This run uses the IHP SG13G2 PDK with a modified .lib file. The gates' delay, capacitance and power values were changed, so the results differ from those of the original IHP SG13G2. The other PDK files (.lef, .gds, wire RC) are unchanged.

## config.mk

```make
export PLATFORM = ihp-sg13g2
export DESIGN_NAME = prog_delay_timer
export DESIGN_NICKNAME = d
export VERILOG_FILES = /design/src/rtl/prog_delay_timer.sv
export SDC_FILE = /design/constraint.sdc
export NUM_CORES = 1
export LEC_CHECK = 0
export BUFFER_PORTS_ARGS = -buffer_cell sg13g2_buf_2
export CORE_ASPECT_RATIO = 1.1
export CORE_UTILIZATION = 45
export DETAILED_ROUTE_END_ITERATION = 6
export GPL_ROUTABILITY_DRIVEN = 0
export GPL_TIMING_DRIVEN = 0
export LIB_FILES = /design/modified/sg13g2_stdcell_typ_1p20V_25C.lib
export PLACE_DENSITY = 0.67
export SKIP_CTS_REPAIR_TIMING = 1
export SYNTH_ARGS = -nofsm -noshare
export SYNTH_HDL_FRONTEND = slang
export SYNTH_SLANG_ARGS = --single-unit
export TNS_END_PERCENT = 30
```

## constraint.sdc

```tcl
create_clock -name clk -period 5.7 [get_ports clk]
set_clock_uncertainty 0.05 [all_clocks]
set_input_delay 1.14 -clock clk [delete_from_list [all_inputs] [get_ports clk]]
set_output_delay 1.14 -clock clk [all_outputs]
set_load 0.005 [all_outputs]
```

## src/rtl/prog_delay_timer.sv

```systemverilog
// Programmable tick-counting delay timer with one-shot/periodic modes, start/stop control,
// latched terminal count, and registered timeout/err pulses one cycle after the detecting edge.
module prog_delay_timer #(
  parameter int N_BITS = 7
) (
  input  logic              clk,
  input  logic              rst,
  input  logic              tick,
  input  logic              start,
  input  logic              stop,
  input  logic              mode,
  input  logic [N_BITS-1:0] N,
  output logic              timeout,
  output logic              busy,
  output logic [N_BITS-1:0] remaining,
  output logic              err
);

  localparam logic [0:0] IDLE = 1'b0;
  localparam logic [0:0] RUN  = 1'b1;

  logic [0:0]        state_q, state_d;
  logic [N_BITS-1:0] count_q, count_d;
  logic [N_BITS-1:0] n_lat_q, n_lat_d;
  logic              mode_lat_q, mode_lat_d;
  logic              timeout_q, timeout_d;
  logic              err_q, err_d;
  logic              start_ok;
  logic              terminal;

  assign start_ok = start && (N != '0);
  assign terminal = (count_q == n_lat_q - N_BITS'(1));

  // Priority: stop > accepted start > tick; a rejected start still lets the run count.
  always_comb begin
    state_d    = state_q;
    count_d    = count_q;
    n_lat_d    = n_lat_q;
    mode_lat_d = mode_lat_q;
    timeout_d  = 1'b0;
    err_d      = 1'b0;
    if (stop) begin
      state_d = IDLE;
      count_d = '0;
    end else if (start_ok) begin
      state_d    = RUN;
      count_d    = '0;
      n_lat_d    = N;
      mode_lat_d = mode;
    end else begin
      err_d = start;
      if (state_q == RUN && tick) begin
        if (terminal) begin
          timeout_d = 1'b1;
          count_d   = '0;
          if (!mode_lat_q) begin
            state_d = IDLE;
          end
        end else begin
          count_d = count_q + N_BITS'(1);
        end
      end
    end
  end

  always_ff @(posedge clk) begin
    if (rst) begin
      state_q    <= IDLE;
      count_q    <= '0;
      n_lat_q    <= '0;
      mode_lat_q <= 1'b0;
      timeout_q  <= 1'b0;
      err_q      <= 1'b0;
    end else begin
      state_q    <= state_d;
      count_q    <= count_d;
      n_lat_q    <= n_lat_d;
      mode_lat_q <= mode_lat_d;
      timeout_q  <= timeout_d;
      err_q      <= err_d;
    end
  end

  assign timeout   = timeout_q;
  assign err       = err_q;
  assign busy      = (state_q == RUN);
  assign remaining = (state_q == RUN) ? (n_lat_q - count_q) : '0;

endmodule

```

## ihp-sg13g2_excerpts/config.mk

```make
# Excerpt of ihp-sg13g2/config.mk
# A value set with ?= is a default, which the design's own settings replace.
export DONT_USE_CELLS += \
sg13g2_lgcp_1 \
sg13g2_sighold \
sg13g2_slgcp_1 \
sg13g2_dfrbp_2
export IO_PLACER_V ?= Metal2
export IO_PLACER_H ?= Metal3
export CORE_MARGIN ?= 17.5
export PLACE_DENSITY ?= 0.65
export MIN_ROUTING_LAYER    ?= Metal2
export MAX_ROUTING_LAYER    ?= Metal5
```

## ihp-sg13g2_excerpts/tech.lef

```lef
# Excerpt of ihp-sg13g2/lef/sg13g2_tech.lef
LAYER Metal1
  TYPE ROUTING ;
  DIRECTION HORIZONTAL ;
  PITCH 0.42 ;
  WIDTH 0.16 ;
END Metal1
LAYER Metal2
  TYPE ROUTING ;
  DIRECTION VERTICAL ;
  PITCH 0.48 ;
  WIDTH 0.20 ;
END Metal2
LAYER Metal3
  TYPE ROUTING ;
  DIRECTION HORIZONTAL ;
  PITCH 0.42 ;
  WIDTH 0.20 ;
END Metal3
LAYER Metal4
  TYPE ROUTING ;
  DIRECTION VERTICAL ;
  PITCH 0.48 ;
  WIDTH 0.20 ;
END Metal4
LAYER Metal5
  TYPE ROUTING ;
  DIRECTION HORIZONTAL ;
  PITCH 0.42 ;
  WIDTH 0.20 ;
END Metal5
# Excerpt of ihp-sg13g2/lef/sg13g2_stdcell.lef
SITE CoreSite
  CLASS CORE ;
  SIZE 0.48 BY 3.78 ;
END CoreSite
```

## ihp-sg13g2_excerpts/setRC.tcl

```tcl
# Excerpt of ihp-sg13g2/setRC.tcl
# kohm/um and pF/um, for estimates until the routed wires are extracted.
set_layer_rc -layer Metal2 -resistance 2.53519E-03 -capacitance 1.69121E-04
set_layer_rc -layer Metal3 -resistance 1.54329E-03 -capacitance 1.82832E-04
set_layer_rc -layer Metal4 -resistance 6.31424E-04 -capacitance 1.66454E-04
set_layer_rc -layer Metal5 -resistance 6.84051E-04 -capacitance 8.57431E-05
set_wire_rc -signal -resistance 2.07259E-03 -capacitance 1.73072E-04
set_wire_rc -clock -resistance 2.48603E-03 -capacitance 1.44812E-04
```

## ihp-sg13g2_excerpts/modified/cells.lib

```liberty
/* modified .lib: these are not the original PDK's values */
/* An excerpt, not the whole library; the values are the modified ones that the flow read. Cells:
   for some kinds of gate, the type with the most total area after synthesis of run 1. Some cells of
   the worst setup path after synthesis of run 1 are included. Some of that path's arcs have their
   delay table, with only the index points near the path's slews and loads. Of an arc's conditions,
   only those that set its delay on the path are kept. Further tables are examples, with their first
   few index points only. Other cells, attributes and tables are omitted. */
/* /design/modified/sg13g2_stdcell_typ_1p20V_25C.lib (modified) */
library (sg13g2_stdcell_typ_1p20V_25C) {
  delay_model : table_lookup;
  capacitive_load_unit (1,pf);
  leakage_power_unit : "1pW";
  time_unit : "1ns";
  voltage_unit : "1V";
  nom_voltage : 1.2;
  power_lut_template (POWER_7x7ds1) {
    variable_1 : input_transition_time;
    variable_2 : total_output_net_capacitance;
  }
  lu_table_template (TIMING_DELAY_7x7ds1) {
    variable_1 : input_net_transition;
    variable_2 : total_output_net_capacitance;
  }
  power_lut_template (passive_POWER_7x1ds1) {
    variable_1 : input_transition_time;
  }
  cell (sg13g2_a21oi_1) {
    area : 9.072;
    cell_leakage_power : 222.085;
    pin (Y) {
      direction : "output";
      function : "!((A1*A2)+B1)";
      internal_power () {
        related_pin : "B1";
        rise_power (POWER_7x7ds1) {
          index_1 ("0.0186, 0.0966");
          index_2 ("0.001, 0.0234, 0.039");
          values ( \
            "0.00222683, 0.00267113, 0.00263014", \
            "0.0021678, 0.00242401, 0.0024717" \
          );
        }
      }
    }
    pin (A1) {
      direction : "input";
      capacitance : 0.00262211;
      rise_capacitance : 0.00259775;
      fall_capacitance : 0.00264647;
    }
    pin (A2) {
      direction : "input";
      capacitance : 0.00265306;
      rise_capacitance : 0.00269336;
      fall_capacitance : 0.00261275;
    }
    pin (B1) {
      direction : "input";
      capacitance : 0.00250411;
      rise_capacitance : 0.00256546;
      fall_capacitance : 0.00244278;
    }
  }
  cell (sg13g2_a221oi_1) {
    area : 14.5152;
    pin (Y) {
      direction : "output";
      function : "!((A1*A2)+(B1*B2)+C1)";
      timing () {
        related_pin : "B1";
        timing_sense : negative_unate;
        timing_type : combinational;
        when : "(A1 * !A2 * B2 * !C1)";
        cell_fall (TIMING_DELAY_7x7ds1) {
          index_1 ("0.0186, 0.0966");
          index_2 ("0.001, 0.0234, 0.039");
          values ( \
            "0.0667201, 0.205193, 0.299266", \
            "0.112763, 0.266986, 0.361706" \
          );
        }
      }
    }
    pin (A1) {
      direction : "input";
      capacitance : 0.0025809;
      rise_capacitance : 0.00255889;
      fall_capacitance : 0.00260291;
    }
    pin (A2) {
      direction : "input";
      capacitance : 0.00261215;
      rise_capacitance : 0.00265416;
      fall_capacitance : 0.00257015;
    }
    pin (B1) {
      direction : "input";
      capacitance : 0.00254434;
      rise_capacitance : 0.0025371;
      fall_capacitance : 0.00255158;
    }
    pin (B2) {
      direction : "input";
      capacitance : 0.00262791;
      rise_capacitance : 0.00268417;
      fall_capacitance : 0.00257167;
    }
    pin (C1) {
      direction : "input";
      capacitance : 0.00248463;
      rise_capacitance : 0.00255203;
      fall_capacitance : 0.00241723;
    }
  }
  cell (sg13g2_and2_1) {
    area : 9.072;
    cell_leakage_power : 181.645;
    pin (X) {
      direction : "output";
      function : "(A*B)";
      timing () {
        related_pin : "A";
        timing_sense : positive_unate;
        timing_type : combinational;
        cell_rise (TIMING_DELAY_7x7ds1) {
          index_1 ("0.0186, 0.0966, 0.174");
          index_2 ("0.001, 0.0234, 0.039");
          values ( \
            "0.104087, 0.212079, 0.280692", \
            "0.154625, 0.264145, 0.332639", \
            "0.187789, 0.298606, 0.367455" \
          );
        }
      }
    }
    pin (A) {
      direction : "input";
      capacitance : 0.0031782;
      rise_capacitance : 0.00318046;
      fall_capacitance : 0.00317593;
    }
    pin (B) {
      direction : "input";
      capacitance : 0.00317015;
      rise_capacitance : 0.00323687;
      fall_capacitance : 0.00310343;
    }
  }
  cell (sg13g2_buf_8) {
    area : 23.5872;
    cell_leakage_power : 1191.43;
    pin (X) {
      direction : "output";
      function : "A";
      timing () {
        related_pin : "A";
        timing_sense : positive_unate;
        timing_type : combinational;
        cell_rise (TIMING_DELAY_7x7ds1) {
          index_1 ("0.0186, 0.0966");
          index_2 ("0.001, 0.1872");
          values ( \
            "0.0676032, 0.15574", \
            "0.113351, 0.202911" \
          );
        }
      }
    }
    pin (A) {
      direction : "input";
      capacitance : 0.00830881;
      rise_capacitance : 0.00844758;
      fall_capacitance : 0.00817004;
    }
  }
  cell (sg13g2_dfrbpq_1) {
    area : 48.9888;
    cell_leakage_power : 551.357;
    pin (Q) {
      direction : "output";
      function : "IQ";
      timing () {
        related_pin : "CLK";
        timing_sense : non_unate;
        timing_type : rising_edge;
        cell_rise (TIMING_DELAY_7x7ds1) {
          index_1 ("0.0186, 0.0966");
          index_2 ("0.001, 0.0234, 0.039");
          values ( \
            "0.200079, 0.283592, 0.339036", \
            "0.24817, 0.332419, 0.388012" \
          );
        }
      }
    }
    pin (CLK) {
      direction : "input";
      capacitance : 0.00310204;
      rise_capacitance : 0.00332567;
      fall_capacitance : 0.00284114;
      internal_power () {
        rise_power (passive_POWER_7x1ds1) {
          index_1 ("0.0186, 0.0966");
          values ( \
            "0.0129248, 0.0124728" \
          );
        }
      }
    }
    pin (D) {
      direction : "input";
      capacitance : 0.00158997;
      rise_capacitance : 0.00157867;
      fall_capacitance : 0.00160129;
    }
    pin (RESET_B) {
      direction : "input";
      capacitance : 0.00569706;
      rise_capacitance : 0.00570818;
      fall_capacitance : 0.00568779;
    }
    ff (IQ,IQN) {
      clear : "RESET_B'";
      clocked_on : "CLK";
      next_state : "D";
    }
  }
  cell (sg13g2_inv_1) {
    area : 5.4432;
    cell_leakage_power : 71.8236;
    pin (Y) {
      direction : "output";
      function : "!(A)";
      timing () {
        related_pin : "A";
        timing_sense : negative_unate;
        timing_type : combinational;
        cell_rise (TIMING_DELAY_7x7ds1) {
          index_1 ("0.0186, 0.0966, 0.174");
          index_2 ("0.001, 0.0234, 0.039");
          values ( \
            "0.0277623, 0.114611, 0.172985", \
            "0.0537751, 0.171962, 0.232662", \
            "0.0667701, 0.217391, 0.28517" \
          );
        }
      }
    }
    pin (A) {
      direction : "input";
      capacitance : 0.00243733;
      rise_capacitance : 0.00248132;
      fall_capacitance : 0.00239335;
    }
  }
  cell (sg13g2_mux2_1) {
    area : 18.144;
    cell_leakage_power : 231.559;
    pin (X) {
      direction : "output";
      function : "(!S*A0)+(S*A1)";
      timing () {
        related_pin : "S";
        timing_sense : negative_unate;
        timing_type : combinational;
        when : "(A0 * !A1)";
        cell_fall (TIMING_DELAY_7x7ds1) {
          index_1 ("0.0186, 0.0966, 0.174, 0.3294");
          index_2 ("0.001, 0.0234");
          values ( \
            "0.214841, 0.31726", \
            "0.266588, 0.368895", \
            "0.299562, 0.401687", \
            "0.346862, 0.449133" \
          );
        }
      }
    }
    pin (A0) {
      direction : "input";
      capacitance : 0.00300299;
      rise_capacitance : 0.00304885;
      fall_capacitance : 0.00295713;
    }
    pin (A1) {
      direction : "input";
      capacitance : 0.00311538;
      rise_capacitance : 0.00316105;
      fall_capacitance : 0.00306971;
    }
    pin (S) {
      direction : "input";
      capacitance : 0.00545433;
      rise_capacitance : 0.00550432;
      fall_capacitance : 0.00540435;
    }
  }
  cell (sg13g2_nand2b_1) {
    area : 9.072;
    cell_leakage_power : 128.618;
    pin (Y) {
      direction : "output";
      function : "!(!A_N*B)";
      timing () {
        related_pin : "A_N";
        timing_sense : positive_unate;
        timing_type : combinational;
        cell_rise (TIMING_DELAY_7x7ds1) {
          index_1 ("0.0186, 0.0966");
          index_2 ("0.001, 0.0234, 0.039");
          values ( \
            "0.0708423, 0.159886, 0.219074", \
            "0.1162, 0.20602, 0.265462" \
          );
        }
      }
      internal_power () {
        related_pin : "B";
        rise_power (POWER_7x7ds1) {
          index_1 ("0.0186, 0.0966, 0.174");
          index_2 ("0.001, 0.0234");
          values ( \
            "0.00226116, 0.00243062", \
            "0.00210104, 0.00228464", \
            "0.00224535, 0.00221786" \
          );
        }
      }
    }
    pin (A_N) {
      direction : "input";
      capacitance : 0.00192827;
      rise_capacitance : 0.00195401;
      fall_capacitance : 0.00190254;
    }
    pin (B) {
      direction : "input";
      capacitance : 0.00260182;
      rise_capacitance : 0.00270359;
      fall_capacitance : 0.00250005;
    }
  }
  cell (sg13g2_nor2_1) {
    area : 7.2576;
    cell_leakage_power : 128.531;
    pin (Y) {
      direction : "output";
      function : "!(A+B)";
    }
    pin (A) {
      direction : "input";
      capacitance : 0.00258458;
      rise_capacitance : 0.00256035;
      fall_capacitance : 0.0026088;
    }
    pin (B) {
      direction : "input";
      capacitance : 0.0024812;
      rise_capacitance : 0.00254385;
      fall_capacitance : 0.00241854;
    }
  }
  cell (sg13g2_nor2b_1) {
    area : 9.072;
    pin (Y) {
      direction : "output";
      function : "!(A+!B_N)";
      timing () {
        related_pin : "B_N";
        timing_sense : positive_unate;
        timing_type : combinational;
        cell_rise (TIMING_DELAY_7x7ds1) {
          index_1 ("0.0966, 0.174, 0.3294");
          index_2 ("0.001, 0.0234");
          values ( \
            "0.130732, 0.293861", \
            "0.157466, 0.32082", \
            "0.195498, 0.359839" \
          );
        }
      }
    }
    pin (A) {
      direction : "input";
      capacitance : 0.00248496;
      rise_capacitance : 0.00254777;
      fall_capacitance : 0.00242214;
    }
    pin (B_N) {
      direction : "input";
      capacitance : 0.00192604;
      rise_capacitance : 0.00195171;
      fall_capacitance : 0.00190038;
    }
  }
  cell (sg13g2_o21ai_1) {
    area : 9.072;
    cell_leakage_power : 239.35;
    pin (Y) {
      direction : "output";
      function : "!((A1+A2)*B1)";
      timing () {
        related_pin : "A1";
        timing_sense : negative_unate;
        timing_type : combinational;
        cell_rise (TIMING_DELAY_7x7ds1) {
          index_1 ("0.0186, 0.0966");
          index_2 ("0.001, 0.0234");
          values ( \
            "0.0761993, 0.254935", \
            "0.108697, 0.291876" \
          );
        }
      }
    }
    pin (A1) {
      direction : "input";
      capacitance : 0.00316926;
      rise_capacitance : 0.00325633;
      fall_capacitance : 0.00308218;
    }
    pin (A2) {
      direction : "input";
      capacitance : 0.00314016;
      rise_capacitance : 0.00331589;
      fall_capacitance : 0.00296444;
    }
    pin (B1) {
      direction : "input";
      capacitance : 0.00301705;
      rise_capacitance : 0.00310164;
      fall_capacitance : 0.00293246;
    }
  }
  cell (sg13g2_or3_1) {
    area : 12.7008;
    cell_leakage_power : 109.731;
    pin (X) {
      direction : "output";
      function : "(A+B+C)";
      timing () {
        related_pin : "C";
        timing_sense : positive_unate;
        timing_type : combinational;
        cell_fall (TIMING_DELAY_7x7ds1) {
          index_1 ("0.0966, 0.174, 0.3294");
          index_2 ("0.001, 0.0234, 0.039");
          values ( \
            "0.187936, 0.288179, 0.338859", \
            "0.218605, 0.320587, 0.371895", \
            "0.265183, 0.370084, 0.421484" \
          );
        }
      }
    }
    pin (A) {
      direction : "input";
      capacitance : 0.00316496;
      rise_capacitance : 0.00317787;
      fall_capacitance : 0.00315207;
    }
    pin (B) {
      direction : "input";
      capacitance : 0.00308371;
      rise_capacitance : 0.00312854;
      fall_capacitance : 0.00303887;
    }
    pin (C) {
      direction : "input";
      capacitance : 0.00293176;
      rise_capacitance : 0.00304926;
      fall_capacitance : 0.00281427;
    }
  }
  cell (sg13g2_tiehi) {
    area : 7.2576;
    cell_leakage_power : 64.4534;
    pin (L_HI) {
      direction : "output";
      function : "1";
    }
  }
  cell (sg13g2_xnor2_1) {
    area : 14.5152;
    cell_leakage_power : 210.348;
    pin (Y) {
      direction : "output";
      function : "!(A^B)";
      timing () {
        related_pin : "A";
        timing_sense : non_unate;
        timing_type : combinational;
        cell_rise (TIMING_DELAY_7x7ds1) {
          index_1 ("0.0186, 0.0966");
          index_2 ("0.001, 0.0234, 0.039");
          values ( \
            "0.0446048, 0.15286, 0.226605", \
            "0.067189, 0.179238, 0.253281" \
          );
        }
      }
    }
    pin (A) {
      direction : "input";
      capacitance : 0.00730833;
      rise_capacitance : 0.00735147;
      fall_capacitance : 0.00726518;
    }
    pin (B) {
      direction : "input";
      capacitance : 0.0066148;
      rise_capacitance : 0.00664249;
      fall_capacitance : 0.00658711;
    }
  }
}
```

Results with the modified .lib:
# --- Use of the excerpt's cells after synthesis of run 1 ---
synth_cells_by_type:
  columns: ["cell", "count", "total_area_um2"]
  rows:
  - ["dfrbpq_1", 18, 881.8]
  - ["a21oi_1", 15, 136.1]
  - ["nand2b_1", 15, 136.1]
  - ["xnor2_1", 9, 130.6]
  - ["nor2_1", 14, 101.6]
  - ["nor2b_1", 11, 99.8]
  - ["a221oi_1", 2, 29.0]
  - ["buf_8", 1, 23.6]
  - ["inv_1", 4, 21.8]
  - ["and2_1", 2, 18.1]
  - ["mux2_1", 1, 18.1]
  - ["o21ai_1", 2, 18.1]
  - ["or3_1", 1, 12.7]
  - ["tiehi", 1, 7.3]
  - ["other types (12)", 47, 484.4]
  - ["all cells", 143, 2119.2]

# --- Slew, load and delay along the worst setup path after synthesis of run 1 ---
# No wires, ideal clock.
synth_path_start:
  path_type: "reg2out"
  launch_clk_at_ns: 0.0000
synth_path_arcs:
  columns: ["cell", "pins", "edge_in_out", "input_transition_ns", "fanout", "output_load_pF", "arc_delay_ns"]
  rows:
  - ["dfrbpq_1", "CLK to Q", "rise to rise", 0.0000, 7, 0.0215, 0.2648]
  - ["nor2b_1", "B_N to Y", "rise to rise", 0.1226, 2, 0.0051, 0.1698]
  - ["a221oi_1", "B1 to Y", "rise to fall", 0.0892, 2, 0.0052, 0.1373]
  - ["or3_1", "C to X", "fall to fall", 0.1313, 2, 0.0049, 0.2191]
  - ["a21o_1", "A2 to X", "fall to fall", 0.0550, 3, 0.0074, 0.1950]
  - ["a22oi_1", "B1 to Y", "fall to rise", 0.0590, 1, 0.0055, 0.1460]
  - ["mux2_1", "S to X", "rise to fall", 0.1326, 1, 0.0050, 0.3002]
synth_capture:
  arrival_ns: 1.4323
  t_required_ns: 4.5100
  slack_ns: 3.0777

Results with the modified .lib:
==> impl_metrics.yaml, run 1 <==
final_layout:
  area_growth_pct: 20.1
  antennaDiodeCount: 0
  drive_above_1_share_pct: 17.1
  fin_nets: 206
  seqCellArea_um2: 882
  fillers: 255
  multi_input_area_mm2: 0.00117
global_routing:
  antenna_found_initial: 0
  grt_max_degree: 9
  overflow: 0
  grtUsageTotal_pct: 5.79
  grt_pass1_wl_mm: 6.59
  grt_pass1_vias: 1088
die:
  die_x_um: 100
  dieArea_mm2: 0.0107
  io_pins: 23
  n_tap_cell: 0
  start_util_pct: 48.1
  die_y_um: 107
  core_area_mm2: 0.00441
  row_count: 18
yosys:
  syn_area_per_cell_um2: 14.8
  netlist_area_mm2: 0.00212
  ys_warn_count: 1
  ys_seq_area_share_pct: 41.6
  synth_cell_types: 26
  synth_commonest_cells: "dfrbpq_1 (18), a21oi_1 (15), nand2b_1 (15), nor2_1 (14)"
  synthTopCellsByArea: "dfrbpq_1 (42%), a21oi_1 (6.4%), nand2b_1 (6.4%), xnor2_1 (6.2%), xor2_1 (6.2%)"
  syn_inst: 143
  synth_top_area_cell: "dfrbpq_1"
  yosysMostFrequentCell: "dfrbpq_1"
  synth-seq-cells: 18
  synth_top_area_share_pct: 41.6
  synth_ff_type: "dfrbpq_1"
place:
  place_hpwl_mm: 3.03
  place_ws_ns: 2.82
  portBuffers: 22
sta:
  max_freq_mhz: 311
  fin_ws_ns: 2.49
  finalSetupViolCount: 0
  period_minus_slack_ns: 3.21
  worst_pin_slew_ns: 0.258
  drv_fanout: 0
  period_share_pct: 56.4
  maxSlewHeadroom_pct: 89.7
  hold_viol_final: 0
  slew_violations: 0
  finalSetupTns_ns: 0
  rsz0062_at_grt: "false"
drt:
  ant_nets: 0
  wirelength_mm: 3.92
  vias: 1060
  vias_per_cell: 5.49
  wire_per_inst_um: 20.3
  drt_iter0_markers: 69
  post-route-drc-count: 0
  firstDrtPassIters: 4
worst_setup_path:
  cp_data_required_time_ns: 4.51
  path_max_fanout: 7
  critPathCaptureType: "primary output"
  startpoint_type: "register"
  critical_path_buf_inv_count: 1
  path_cells: "nor2b_1 > a221oi_1 > or3_1 > a21o_1 > a22oi_1 > mux2_1 > buf_2"
  cp.arrival_ns: 2.02
  r2r_start: "n_lat_q[1]"
  crit_family: "compound AO/OA/AOI/OAI gates"
  crit_start: "count_q[0]"
  critical_path_class: "reg -> out"
  worst_path_largest_cell_delay_ns: 0.34
  cpMaxStageDelayCell: "dfrbpq_1"
power:
  pwr-share-seq_pct: 66.1
  switching_share_pct: 14.1
  power_frac_comb_pct: 8.0
  ir_drop_v: 0.00142
  p_per_area_mw_per_mm2: 121
  p_leak_nw: 147
  p_int_w: 0.000265
  clock_power_share_pct: 25.9
  power.switching_w: 0.0000437
  p_total_w: 0.000309
cts:
  cts_tree: "built"
  htree_levels: 2
  clkLatencyLatePin_ns: 0.25
  cts_buffers: 5
  path_clk_slew_ns: 0.07
  clockRootBuffer: "buf_2"
  clkSinkCount: 18
  clk_path_buf_depth: 2
min_path:
  hp-class: "reg -> reg"
  hold_start: "mode_lat_q"
job:
  drv_cap: 0
run_status:
  status: "finished clean"
[worst paths after layout]
path,endpoint,slack [ns],depth (start not counted)
hold reg to reg,mode_lat_q,0.38,2
hold / removal,mode_lat_q,0.38,2
setup / recovery,remaining[6],2.49,7
setup reg to reg,timeout,3.82,7
[worst register-to-register path: stages (launching register included)]
cell and delay, ns:
dfrbpq_1 0.32, nor3_1 0.20, nor2b_1 0.26, xor2_1 0.12
a221oi_1 0.12, nor4_2 0.20, buf_1 0.28, nor2b_1 0.17
[cell families (layout without fill, tap and decap cells)]
family	count (synthesis)	after routing	synth area share, %
AOI/OAI and AO/OA	22	22	10.4
xor gates and xnor gates	18	18	12.3
buffers and inverters	7	40	2.83
DFF	18	18	41.6
muxes	1	1	0.856
other	1	18	0.342
and+or+nand+nor	76	76	31.7
[per-stage QoR]
stage / std cells / area [um^2] / hold slack [ns] / util [%]
2_1_floorplan: 160 / 2240 / 0.324 / -
3_3_place_gp: 182 / 2440 / 0.356 / 55.4
3_5_place_dp: 186 / 2470 / 0.356 / 56.0
4_1_cts: 193 / 2550 / 0.382 / 57.7
5_1_grt: 193 / 2550 / 0.421 / 57.7
6_report: 193 / 2550 / 0.380 / 57.7
[state kept, by name, summed over array words and instances (netlist names)]
signal,flops
busy,1
mode_lat_q,1
timeout,1
count_q,7
err,1
n_lat_q,7
[routing by layer]
metal   vias to the layer above  global-route usage [%]  routed length [um]
Metal5                        -                       0                   0
Metal4                        0                       0                  74
Metal3                       12                    8.48                1650
Metal2                      474                    15.5                2190
Metal1                      574                       -                   -
[area by class of cell]
cell class | count | share of cell area (%)
multi-input cells | 117 | 46.0
flip-flops and latches | 18 | 34.6
repair buffers | 26 | 8.98
tie cells | 18 | 5.13
clock buffers | 7 | 2.92
plain buffers | 3 | 1.50
inverters | 4 | 0.855
[cells in the final DEF (no fill, tap or decap), drive strengths merged]
| cell | netlist | final |
|---|---|---|
| inv | 4 | 4 |
| a21o | 2 | 2 |
| xnor2 | 9 | 9 |
| a21oi | 15 | 15 |
| dfrbpq | 18 | 18 |
| tiehi | 1 | 18 |
| or3 | 1 | 1 |
| xor2 | 9 | 9 |
| nor2 | 14 | 14 |
| or2 | 1 | 1 |
| nor3 | 10 | 10 |
| nand3 | 6 | 6 |
| buf | 3 | 36 |
| nand4 | 2 | 2 |
| and2 | 2 | 2 |
| nand2b | 15 | 15 |
| a22oi | 1 | 1 |
| o21ai | 2 | 2 |
| nor2b | 12 | 12 |
| nor4 | 2 | 2 |
| nand2 | 11 | 11 |
| mux2 | 1 | 1 |
| a221oi | 2 | 2 |
[power by group through the flow]
stage | Sequential (W) | Combinational (W) | Clock (W)
4_1_cts | 0.000204 | 0.0000245 | 0.0000815
5_1_grt | 0.000204 | 0.0000274 | 0.0000878
3_3_place_gp | 0.000208 | 0.0000232 | 0
2_1_floorplan | 0.000208 | 0.0000156 | 0
6_report | 0.000204 | 0.0000247 | 0.0000800
3_5_place_dp | 0.000209 | 0.0000244 | 0
No activity file was read; power rests on OpenSTA's default activity.
==> inputs of run 2 (changes only) <==
- PLACE_DENSITY: 0.67 -> 0.7
- clock period: 5.7 -> 2.64 ns (I/O delays scaled with it)
Results with the modified .lib:
==> run 2 against run 1 <==
Against the previous run: cell area rose by 0.43%; via count rose by 0.19%; wire length fell by 1.6%; clock-buffer cell count did not move; total power rose by 120%; clock power rose by 110%; die area did not move; worst hold slack improved by 0.0085 ns; critical path depth did not move; sequential share of layout area barely moved; register-to-register slack got worse by 3.1 ns; cell count rose by 0.52%; critical path type unchanged; largest cell class unchanged.
==> impl_metrics.yaml, run 2 (synthesized netlist as in run 1, its figures left out) <==
cts:
  path_clk_slew_ns: 0.07
  clkLatencyLatePin_ns: 0.24
  clkSinkCount: 18
  cts_tree: "built"
  clockRootBuffer: "buf_2"
  clk_path_buf_depth: 2
  cts_buffers: 5
  htree_levels: 2
worst_setup_path:
  startpoint_type: "register"
  critical_path_buf_inv_count: 1
  crit_family: "compound AO/OA/AOI/OAI gates"
  cp_data_required_time_ns: 2.06
  cp.arrival_ns: 1.90
  cp_num_cells: 7
  rr_worst_depth: 7
  worst_path_largest_cell_delay_ns: 0.30
  critical_path_class: "reg -> out"
  path_cells: "nor2b_1 > a221oi_1 > or3_1 > a21o_1 > a22oi_1 > mux2_1 > buf_2"
  cpMaxStageDelayCell: "dfrbpq_2"
  path_max_fanout: 7
  critPathCaptureType: "primary output"
die:
  start_util_pct: 48.1
  io_pins: 23
  dieArea_mm2: 0.0107
  core_area_mm2: 0.00441
  n_tap_cell: 0
  die_y_um: 107
  die_x_um: 100
  row_count: 18
drt:
  vias_per_cell: 5.47
  wirelength_mm: 3.85
  drt_iter0_markers: 67
  routed-wl-metal4_um: 112
  ant_nets: 0
  firstDrtPassIters: 4
  wl_metal2_mm: 2.06
  vias: 1062
  wl_metal3_mm: 1.68
  wire_per_inst_um: 19.9
  top_layer: "Metal4"
  post-route-drc-count: 0
final_layout:
  fillers: 265
  seqCellArea_um2: 885
  area_growth_pct: 20.6
  drive_above_1_share_pct: 18.0
  multi_input_area_mm2: 0.00117
  antennaDiodeCount: 0
  reg_top3: "count_q x7, n_lat_q x7"
  final_common_cell: "buf_2"
  final_util_pct: 58.0
  final_cell_mix: "buf_2 (27), tiehi (18), dfrbpq_1 (16), nand2b_1 (15), a21oi_1 (15)"
  fin_nets: 207
sta:
  drv_fanout: 0
  max_freq_mhz: 404
  hold_viol_final: 0
  slew_violations: 0
  period_minus_slack_ns: 2.47
  worst_pin_slew_ns: 0.270
  finalSetupViolCount: 0
  period_share_pct: 93.7
  maxSlewHeadroom_pct: 89.2
  fin_ws_ns: 0.167
power:
  p_leak_nw: 144
  power.switching_w: 0.0000937
  p_int_w: 0.000573
  pwr-share-seq_pct: 66.2
  clock_power_share_pct: 25.8
  power_frac_comb_pct: 8.0
  switching_share_pct: 14.1
  p_per_area_mw_per_mm2: 261
  ir_drop_v: 0.00463
place:
  place_hpwl_mm: 3.01
  portBuffers: 22
  place_ws_ns: 0.392
global_routing:
  overflow: 0
  grt_pass1_vias: 1087
  grtUsageTotal_pct: 5.54
  antenna_found_initial: 0
  grt_pass1_wl_mm: 6.31
  grt_max_degree: 9
job:
  drv_cap: 0
run_status:
  status: "finished clean"
min_path:
  hold_depth: 2
  hp-class: "in -> reg"
## run 2: worst register-to-register path, stage delays in order (launching register included)
cell	delay (ns)
dfrbpq_1	0.32
nor3_1	0.20
nor2b_1	0.26
xor2_1	0.12
a221oi_1	0.11
nor4_2	0.20
buf_1	0.28
nor2b_1	0.18
## run 2: final cells by class
type                       count  share of cell area [%]
clock buffer                   7                    2.91
buffer                         3                    1.49
inverter                       4                   0.852
sequential                    18                    34.6
multi-input combinational    117                    45.8
tie                           18                    5.11
timing repair buffer          27                    9.23
## run 2: layer usage
layer / up-vias / global-route usage, %
Metal1: 578 / -
Metal2: 462 / 14.6
Metal4: 0 / 0
Metal5: - / 0
Metal3: 22 / 8.27
## run 2: power by group through the flow
stage	Clock [W]	Sequential, W	Combinational [W]
final	0.000172	0.000441	0.0000532
after global routing	0.000189	0.000440	0.0000594
after floorplan	0	0.000449	0.0000337
after global placement	0	0.000450	0.0000499
after CTS	0.000178	0.000440	0.0000526
after detailed placement	0	0.000450	0.0000524
## run 2: path summary, 6_finish.rpt
| path | startpoint | to | slack [ns] |
|---|---|---|---|
| setup / recovery | count_q[0] | remaining[6] | 0.17 |
| hold / removal | rst | mode_lat_q | 0.39 |
| setup reg to reg | n_lat_q[1] | timeout | 0.77 |
| hold reg to reg | mode_lat_q | mode_lat_q | 0.39 |
## run 2: through the flow
step,std cells,cell area (um^2),hold slack [ns],TNS [ns],power (W)
finish,194,2560,0.388,0,0.000666
detailed placement,186,2470,0.365,0,0.000503
global route,194,2560,0.354,-0.0137,0.000689
floorplan,160,2240,0.324,0,0.000482
global placement,182,2440,0.358,0,0.000500
CTS,193,2550,0.367,0,0.000671
==> inputs of run 3 (changes only) <==
- RECOVER_POWER: default -> 100
Results with the modified .lib:
==> run 3 against run 2 <==
Against the previous run: first-iteration DRC count shrank 48%; cell area shrank 0.99%; maximum frequency shrank 0.41%; setup slack lost 0.010 ns; clock-buffer cell count is the same; largest power group unchanged; highest routed layer unchanged.
==> impl_metrics.yaml, run 3 (synthesized netlist as in run 1, its figures left out) <==
run_status:
  status: "finished clean"
drt:
  wirelength_mm: 3.84
  wire_per_inst_um: 19.8
  ant_nets: 0
  post-route-drc-count: 0
  firstDrtPassIters: 4
  routed-wl-metal4_um: 99
  drt_iter0_markers: 35
  vias: 1064
  wl_metal3_mm: 1.70
  vias_per_cell: 5.48
  wl_metal2_mm: 2.04
worst_setup_path:
  cp_data_required_time_ns: 2.06
  cp.arrival_ns: 1.91
  critPathCaptureType: "primary output"
  worst_path_largest_cell_delay_ns: 0.30
  path_max_fanout: 7
  path_cells: "nor2b_1 > a221oi_1 > or3_1 > a21o_1 > a22oi_1 > mux2_1 > buf_1"
  critical_path_class: "reg -> out"
  cpMaxStageDelayCell: "dfrbpq_2"
  startpoint_type: "register"
place:
  portBuffers: 22
  place_hpwl_mm: 3.01
  placed_area_mm2: 0.00247
final_layout:
  final_common_cell: "buf_2"
  reg_top3: "count_q x7, n_lat_q x7"
  final_util_pct: 57.4
  drive_above_1_share_pct: 13.4
  fin_nets: 207
  final_area_mm2: 0.00253
  area_growth_pct: 19.4
  antennaDiodeCount: 0
  final_cell_mix: "buf_2 (19), tiehi (18), dfrbpq_1 (16)"
die:
  io_pins: 23
  core_area_mm2: 0.00441
  die_x_um: 100
  die_y_um: 107
  row_count: 18
  n_tap_cell: 0
  dieArea_mm2: 0.0107
  start_util_pct: 48.1
cts:
  clk_path_buf_depth: 2
  cts_buffers: 5
  clockRootBuffer: "buf_2"
  htree_levels: 2
  path_clk_slew_ns: 0.08
  clkLatencyLatePin_ns: 0.24
  clkSinkCount: 18
  cts_tree: "built"
sta:
  worst_pin_slew_ns: 0.311
  slew_violations: 0
  max_freq_mhz: 403
  period_share_pct: 94.1
  drv_fanout: 0
  finalSetupTns_ns: 0
  hold_viol_final: 0
  maxSlewHeadroom_pct: 87.6
  finalSetupViolCount: 0
  period_minus_slack_ns: 2.48
global_routing:
  antenna_found_initial: 0
  grt_use_metal4_pct: 0
  grt_pass1_vias: 1087
  grt_pass1_wl_mm: 6.31
  use_metal3_pct: 8.27
  grtUsagemetal2_pct: 14.6
  grt_max_degree: 9
  grtUsageTotal_pct: 5.54
  overflow: 0
  busiest_layer: "Metal2"
power:
  ir_drop_v: 0.00461
  p_per_area_mw_per_mm2: 262
  p_leak_nw: 144
  p_total_w: 0.000664
job:
  drv_cap: 0
min_path:
  hp-class: "reg -> reg"
-- run 3: path summary, 6_finish.rpt --
check / startpoint / cells past startpoint / slack, ns / to
worst min register to register: count_q[6] / 2 / 0.39 / count_q[6]
worst max register to register: n_lat_q[1] / 7 / 0.65 / timeout
worst max-delay path: count_q[0] / 7 / 0.16 / remaining[6]
worst min-delay path: count_q[6] / 2 / 0.39 / count_q[6]
-- run 3: per-stage QoR --
| step | setup slack, ns | std cells | hold WS (ns) |
|---|---|---|---|
| floorplan | 0.630 | 160 | 0.324 |
| global placement | 0.403 | 182 | 0.358 |
| detailed placement | 0.392 | 186 | 0.365 |
| CTS | 0.0857 | 193 | 0.367 |
| global route | -0.0162 | 194 | 0.354 |
| finish | 0.157 | 194 | 0.388 |
-- run 3: area by class of cell --
type / count / area [um^2]
Fill cell: 270 / 1880
Sequential cell: 18 / 885
Inverter: 4 / 21.8
Timing Repair Buffer: 27 / 221
Tie cell: 18 / 131
Buffer: 3 / 38.1
Multi-Input combinational cell: 117 / 1160
Clock buffer: 7 / 74.4
-- run 3: report_power, final --
part | internal (W) | switching (W)
sequential | 0.000436 | 0.00000500
combinational | 0.0000292 | 0.0000227
clock | 0.000106 | 0.0000644
total | 0.000572 | 0.0000921
-- run 3: worst max-delay path, delay by kind of cell (launching register included) --
| kind | cells | cell delay, ns |
|---|---|---|
| mux | 1 | 0.30 |
| flops | 1 | 0.30 |
| compound gates | 3 | 0.56 |
| simple gates | 2 | 0.41 |
| buf+inv | 1 | 0.11 |
-- run 3: layer usage --
metal	share of wire [%]	up-vias
Metal1	-	578
Metal2	53	469
Metal3	44	17
Metal4	2.6	0
Metal5	0	-
